==> src/rtl/fht_frame_sequencer_pkg.sv <==
// Shared types for the FHT frame sequencer: FSM states, bank count, address bit-reverse.
package fht_frame_sequencer_pkg;

  typedef enum logic [1:0] {
    ST_LOAD   = 2'd0,
    ST_START  = 2'd1,
    ST_WAIT   = 2'd2,
    ST_UNLOAD = 2'd3
  } seq_state_e;

  localparam int BANKS = 4;

  // Reverses the low w bits of v; bits at and above w come back zero.
  function automatic logic [31:0] bit_rev(input logic [31:0] v, input int w);
    logic [31:0] r;
    r = '0;
    for (int i = 0; i < 32; i++)
      if (i < w) r[i] = v[w-1-i];
    return r;
  endfunction

endpackage

==> src/rtl/fht_seq_skid.sv <==
// Two-entry valid/ready buffer for FHT read data; the producer only pushes when a slot is free.
module fht_seq_skid #(
  parameter int W = 17
) (
  input  logic         gclk,
  input  logic         grst_n,
  input  logic         push,
  input  logic [W-1:0] push_data,
  input  logic         out_ready,
  output logic         out_valid,
  output logic [W-1:0] out_data,
  output logic [1:0]   occ
);

  logic [1:0][W-1:0] mem;
  logic              wr_ptr, rd_ptr;
  logic              pop;

  assign out_valid = (occ != 2'd0);
  assign out_data  = mem[rd_ptr];
  assign pop       = out_valid & out_ready;

  always_ff @(posedge gclk or negedge grst_n) begin
    if (!grst_n) begin
      mem    <= '0;
      wr_ptr <= 1'b0;
      rd_ptr <= 1'b0;
      occ    <= 2'd0;
    end else begin
      if (push) begin
        mem[wr_ptr] <= push_data;
        wr_ptr      <= ~wr_ptr;
      end
      if (pop) rd_ptr <= ~rd_ptr;
      occ <= occ + {1'b0, push} - {1'b0, pop};
    end
  end

endmodule

==> src/rtl/fht_frame_sequencer.sv <==
// Frame controller around fht_top: scatter-load, start, wait for done, ordered unload.
// Build option FHT_SEQ_BITREV_EN: bit-reversed read addresses (natural order); else raw RAM order.
import fht_frame_sequencer_pkg::*;

module fht_frame_sequencer #(
  parameter int D_BIT  = 16,
  parameter int A_BIT  = 8,
  parameter int RD_LAT = 1
) (
  input  logic             iCLK,
  input  logic             iRESET,
  input  logic             iS_VALID,
  input  logic [D_BIT-1:0] iS_DATA,
  output logic             oS_READY,
  output logic             oM_VALID,
  output logic [D_BIT-1:0] oM_DATA,
  input  logic             iM_READY,
  output logic             oM_LAST,
  output logic             oFHT_START,
  output logic [BANKS-1:0] oFHT_WE,
  output logic [D_BIT-1:0] oFHT_DATA,
  output logic [A_BIT-1:0] oFHT_ADDR_WR,
  output logic [A_BIT-1:0] oFHT_ADDR_RD,
  input  logic [D_BIT-1:0] iFHT_DATA_0,
  input  logic [D_BIT-1:0] iFHT_DATA_1,
  input  logic [D_BIT-1:0] iFHT_DATA_2,
  input  logic [D_BIT-1:0] iFHT_DATA_3,
  input  logic             iFHT_RDY,
  output logic             oBUSY,
  output logic             oFRAME_DONE
);

  localparam int              CW       = A_BIT + 2;
  localparam logic [CW-1:0]   LAST_IDX = '1;

  seq_state_e                 state;
  logic [CW-1:0]              cnt;
  logic                       armed, rd_done, rdy_q, rdy_p;
  logic [RD_LAT:1]            vld_pipe, last_pipe;
  logic [RD_LAT:1][1:0]       bank_pipe;
  logic [D_BIT-1:0]           rd_data;
  logic [D_BIT:0]             head;
  logic [1:0]                 occ;
  logic [2:0]                 inflight;
  logic [A_BIT-1:0]           raddr;
  logic                       s_hs, m_pop, rd_go;

  assign oS_READY = armed && (state == ST_LOAD);
  assign oBUSY    = (state == ST_START) || (state == ST_WAIT);
  assign s_hs     = iS_VALID & oS_READY;
  assign m_pop    = oM_VALID & iM_READY;
  assign oM_DATA  = head[D_BIT-1:0];
  assign oM_LAST  = oM_VALID & head[D_BIT];

`ifdef FHT_SEQ_BITREV_EN
  assign raddr = A_BIT'(bit_rev(32'(cnt[CW-1:2]), A_BIT));
`else
  assign raddr = cnt[CW-1:2];
`endif

  // Credit check counts the slot freed by a pop this cycle, which keeps RD_LAT=1 at full rate.
  always_comb begin
    inflight = '0;
    for (int k = 1; k <= RD_LAT; k++) inflight = inflight + {2'b0, vld_pipe[k]};
    rd_go = (state == ST_UNLOAD) && !rd_done &&
            (({1'b0, occ} + inflight) < (3'd2 + {2'b0, m_pop}));
  end

  always_comb begin
    rd_data = iFHT_DATA_0;
    case (bank_pipe[RD_LAT])
      2'd1:    rd_data = iFHT_DATA_1;
      2'd2:    rd_data = iFHT_DATA_2;
      2'd3:    rd_data = iFHT_DATA_3;
      default: rd_data = iFHT_DATA_0;
    endcase
  end

  fht_seq_skid #(.W(D_BIT + 1)) u_skid (
    .gclk      (iCLK),
    .grst_n    (iRESET),
    .push      (vld_pipe[RD_LAT]),
    .push_data ({last_pipe[RD_LAT], rd_data}),
    .out_ready (iM_READY),
    .out_valid (oM_VALID),
    .out_data  (head),
    .occ       (occ)
  );

  always_ff @(posedge iCLK or negedge iRESET) begin
    if (!iRESET) begin
      state        <= ST_LOAD;
      cnt          <= '0;
      armed        <= 1'b0;
      rd_done      <= 1'b0;
      rdy_q        <= 1'b0;
      rdy_p        <= 1'b0;
      vld_pipe     <= '0;
      last_pipe    <= '0;
      bank_pipe    <= '0;
      oFHT_START   <= 1'b0;
      oFHT_WE      <= '0;
      oFHT_DATA    <= '0;
      oFHT_ADDR_WR <= '0;
      oFHT_ADDR_RD <= '0;
      oFRAME_DONE  <= 1'b0;
    end else begin
      armed       <= 1'b1;
      rdy_q       <= iFHT_RDY;
      rdy_p       <= rdy_q;
      oFHT_WE     <= '0;
      oFHT_START  <= 1'b0;
      oFRAME_DONE <= 1'b0;
      vld_pipe[1]  <= rd_go;
      last_pipe[1] <= (cnt == LAST_IDX);
      bank_pipe[1] <= cnt[1:0];
      for (int k = 2; k <= RD_LAT; k++) begin
        vld_pipe[k]  <= vld_pipe[k-1];
        last_pipe[k] <= last_pipe[k-1];
        bank_pipe[k] <= bank_pipe[k-1];
      end
      case (state)
        ST_LOAD: if (s_hs) begin
          oFHT_WE      <= 4'b0001 << cnt[1:0];
          oFHT_ADDR_WR <= cnt[CW-1:2];
          oFHT_DATA    <= iS_DATA;
          if (cnt == LAST_IDX) begin
            cnt   <= '0;
            state <= ST_START;
          end else begin
            cnt <= cnt + 1'b1;
          end
        end
        ST_START: begin
          oFHT_START <= 1'b1;
          state      <= ST_WAIT;
        end
        // Only a fresh rising edge counts, so a done level left over from the last frame is ignored.
        ST_WAIT: if (rdy_q && !rdy_p) state <= ST_UNLOAD;
        ST_UNLOAD: begin
          if (rd_go) begin
            oFHT_ADDR_RD <= raddr;
            if (cnt == LAST_IDX) begin
              cnt     <= '0;
              rd_done <= 1'b1;
            end else begin
              cnt <= cnt + 1'b1;
            end
          end
          if (m_pop && oM_LAST) begin
            oFRAME_DONE <= 1'b1;
            state       <= ST_LOAD;
            rd_done     <= 1'b0;
            cnt         <= '0;
          end
        end
        default: state <= ST_LOAD;
      endcase
    end
  end

endmodule

==> config.mk <==
export PLATFORM = asap7
export DESIGN_NAME = fht_frame_sequencer
export DESIGN_NICKNAME = d
export VERILOG_FILES = /design/src/rtl/fht_frame_sequencer_pkg.sv /design/src/rtl/fht_seq_skid.sv /design/src/rtl/fht_frame_sequencer.sv
export SDC_FILE = /design/constraint.sdc
export NUM_CORES = 1
export LEC_CHECK = 0
export BUFFER_PORTS_ARGS = -buffer_cell BUFx2_ASAP7_75t_R
export CAP_MARGIN = 20
export CORE_UTILIZATION = 55
export CORNER = WC
export DETAILED_ROUTE_END_ITERATION = 6
export PLACE_DENSITY = 0.82
export RECOVER_POWER = 25
export SLEW_MARGIN = 25
export SYNTH_ARGS = -nofsm -noshare
export SYNTH_HDL_FRONTEND = slang
export SYNTH_SLANG_ARGS = --single-unit
==> constraint.sdc <==
# times in ps, capacitances in fF
create_clock -name iCLK -period 530 [get_ports iCLK]
set_clock_uncertainty 5 [all_clocks]
set_input_delay 26.5 -clock iCLK [delete_from_list [all_inputs] [get_ports iCLK]]
set_output_delay 26.5 -clock iCLK [all_outputs]
set_load 10 [all_outputs]
==> impl_metrics.yaml <==
clock_tree:
  cts_tree: "done"
  cts.clk_slew.worst_paths_ps: 40
  clock_latency_ps: 95
  cts_buffer_depth: 2
  h-tree-depth: 3
  numCtsBuffers: 9
  clock-sinks: 96
  cts-root-buf: "BUFx4"
worst_setup_path:
  cp-end-kind: "output port"
  r2r_start: "u_skid.occ[0]$_DFF_PN0_"
  cp_top_family: "buffers and inverters"
  crit_path_end: "oM_DATA[7]"
  start_kind: "register"
  critical_path.most_common_cell: "BUFx2"
  critPathLaunch: "u_skid.rd_ptr$_DFFE_PN0P_"
  reg2regPathDepth: 5
  cp.buffers_inverters: 2
  cp.arrival_ps: 468
  r2r_end: "cnt[5]$_DFFE_PN0P_"
  crit_chain: "BUFx2, NAND2x1, OA21x2, BUFx2"
  path_class: "register to output port"
  cp.required_ps: 499
  r2r_setup_slack_ps: 60
  crit_path_max_fanout: 32
  max_stage_delay_ps: 117
  critical_path_cell_count: 4
  crit_slowest_cell: "DFFASRHQNx1"
finish:
  fin_area_um2: 96.0
  synthToLayoutAreaGrowth_pct: 25.6
  nets: 913
  antennaDiodeCount: 0
  fin_util_pct: 70.6
  fillers: 677
  drive_gt1_share_pct: 42.8
pwr:
  sequentialPowerShare_pct: 28.9
  p_sw_uw: 216
  peakVddDrop_mv: 2.40
  pwr-share-comb_pct: 50.6
  power_switching_share_pct: 44.0
  p_clk_share_pct: 20.4
  internal_power_uw: 274
  power.density_mw_per_mm2: 5110
  power.total_uw: 491
  p_leak_uw: 0.989
routing:
  ant_nets: 0
  drc: 0
  wl_m2_um: 512
  wl_per_cell_um: 1.79
  drt_iter0_markers: 244
  first_pass_iters: 4
  m4_length_um: 214
  vias_per_cell: 6.43
  via_count: 5903
  wl_m3_um: 809
  routed_wl_mm: 1.65
sta:
  finalMaxSlewViolations: 57
  fmax_mhz: 2000
  period_share_pct: 94.3
  rsz0062_at_grt: "false"
  worst_slew_pin_slew_ps: 391
  relSlewSlack_pct: -22.2
  fin_tns_setup_ps: 0
  finalHoldViolCount: 0
  finalSetupViolations: 0
  hold_ws_ps: 5.83
  fin_crit_ps: 500
grt:
  grt_usage_pct: 10.4
  grt-ovfl-total: 0
  grt_pass1_wl_mm: 2.61
  grt_max_degree: 57
  grt_pass1_vias: 5500
placement:
  placed_cell_area_um2: 91.4
  io_buffers: 142
  gp_routability_congestion: 0.562
  place_hpwl_mm: 1.22
synthesis:
  ys_ff_latch: 96
  syn_area_per_cell_um2: 0.135
  yosysSeqAreaShare_pct: 47.6
  synth.distinct_cells: 37
  synth_area_um2: 76.5
  synth_cells: 565
  synth_warnings: 1
die:
  die_h_um: 13.8
  pin_count: 143
  initial_core_util_pct: 56.2
  rows: 43
  die_area_um2: 190
  core-area_um2: 136
  die_x_um: 13.8
worst_hold_path:
  holdCritPathClass: "input pin to register"
  holdPathStages: 4
status:
  outcome: "finished, violations left"
  violations: "max-slew violations"
flow_run:
  maxCapViolations: 0
[kinds of logic after synthesis]
kind of cell	after synthesis	synth area share (%)
AO/OA/AOI/OAI	164	22.2
XOR/XNOR	5	1.05
buffers and inverters	142	10.3
flip-flops	96	47.6
other	1	0.0572
AND/OR/NAND/NOR	157	18.8
[registers in the layout, summed over array words and instances (netlist names), 2 cells and up]
register      count
oFHT_ADDR_RD      8
cnt              10
u_skid.occ        2
u_skid.mem       34
oFHT_DATA        16
state             2
oFHT_WE           4
oFHT_ADDR_WR      8
bank_pipe         2
[layout by cell type, fill, tap and decap left out]
master	instances
AND3x1	8
AO221x1	3
OR2x4	2
INVx1	104
OA21x2	69
AND4x2	1
AND2x2	38
BUFx2	188
DFFASRHQNx1	96
OR4x1	2
AO211x2	1
INVx4	1
OR5x1	1
BUFx4	10
NOR2x1	23
OAI21x1	2
AO33x2	1
XOR2x2	2
AO22x1	1
OR4x2	2
XNOR2x2	3
OR3x1	6
OR2x2	1
INVx3	1
OA211x2	22
AO21x1	53
NAND2x1	68
TIEHIx1	97
BUFx8	2
BUFx3	3
AOI21x1	3
NAND2x2	2
NOR2x2	2
AOI211x1	1
BUFx4f	2
AO32x1	4
OAI22x1	4
BUFx10	2
NAND3x2	1
[what timing repair did]
action,4_1_cts,5_1_grt
hold buffers,26,10
hold endpoints to repair,74,10
setup buffers,0,0
[per-stage QoR]
stage | cells | setup slack [ps]
finish | 918 | 30.1
global route | 918 | 9.41
CTS | 906 | 29.2
detailed placement | 865 | 71.8
global placement | 865 | 80.5
floorplan | 661 | 27.2
[metal layers]
metal	share of wire (%)	vias to the layer above	GRT usage (%)
M4	13	115	3.96
M2	31	3087	22.2
M6	0	0	0
M7	0	-	0
M3	49	481	20.4
M5	6.7	0	5.08
M1	-	2220	-
[tightest hold or removal path: cells and delay by family]
kind | cells | cell delay (ps)
buffers and inverters | 2 | 49
AO/OA/AOI/OAI | 1 | 26
AND/OR/NAND/NOR | 1 | 28
[power groups by stage]
stage	combinational, uW	clock [uW]	sequential, uW
6_report	248	100	142
5_1_grt	258	106	143
4_1_cts	245	101	143
3_5_place_dp	242	0	147
3_3_place_gp	240	0	147
2_1_floorplan	206	0	143
[worst min-delay path by stage]
| stage | from | end |
|---|---|---|
| 2_1_floorplan | iRESET | armed$_DFF_PN0_ |
| 3_3_place_gp | iFHT_RDY | rdy_q$_DFF_PN0_ |
| 3_5_place_dp | iFHT_RDY | rdy_q$_DFF_PN0_ |
| 4_1_cts | iS_DATA[1] | oFHT_DATA[1]$_DFFE_PN0P_ |
| 5_1_grt | iS_DATA[7] | oFHT_DATA[7]$_DFFE_PN0P_ |
| 6_report | iS_DATA[6] | oFHT_DATA[6]$_DFFE_PN0P_ |
[cell type report]
cell class                 count  area, um^2  area share [%]
sequential                    96        36.4            37.9
tap                           86        2.51            2.61
inverter                     105        4.62            4.81
clock buffer                  14        1.75            1.82
clock inverter                 1      0.0875          0.0911
timing repair buffer         193        14.2            14.8
tie                           97        4.24            4.42
multi-input combinational    326        32.2            33.5
[synth_stat cells, drive strengths merged]
master     instances  area share, %
NOR2              25            3.0
AO21              53            6.1
AND3               8           0.92
OAI21              2           0.31
BUF               37            4.2
AO221              3           0.57
NAND3              1           0.38
OR4                4           0.57
NAND2             70            8.2
OR2                3           0.42
AO22               1           0.17
INV              105            6.0
AND2              38            4.3
OA21              69            9.2
DFFASRHQN         96             48
OR5                1           0.15
AOI21              3           0.46
XOR2               2           0.42
AO32               4           0.61
XNOR2              3           0.63
AND4               1           0.15
OR3                6           0.69
TIEHI              1          0.057
OAI22              4           0.76
AO211              1           0.31
OA211             22            3.4
AO33               1           0.19
AOI211             1           0.23
(Power assumes the default switching activity.)
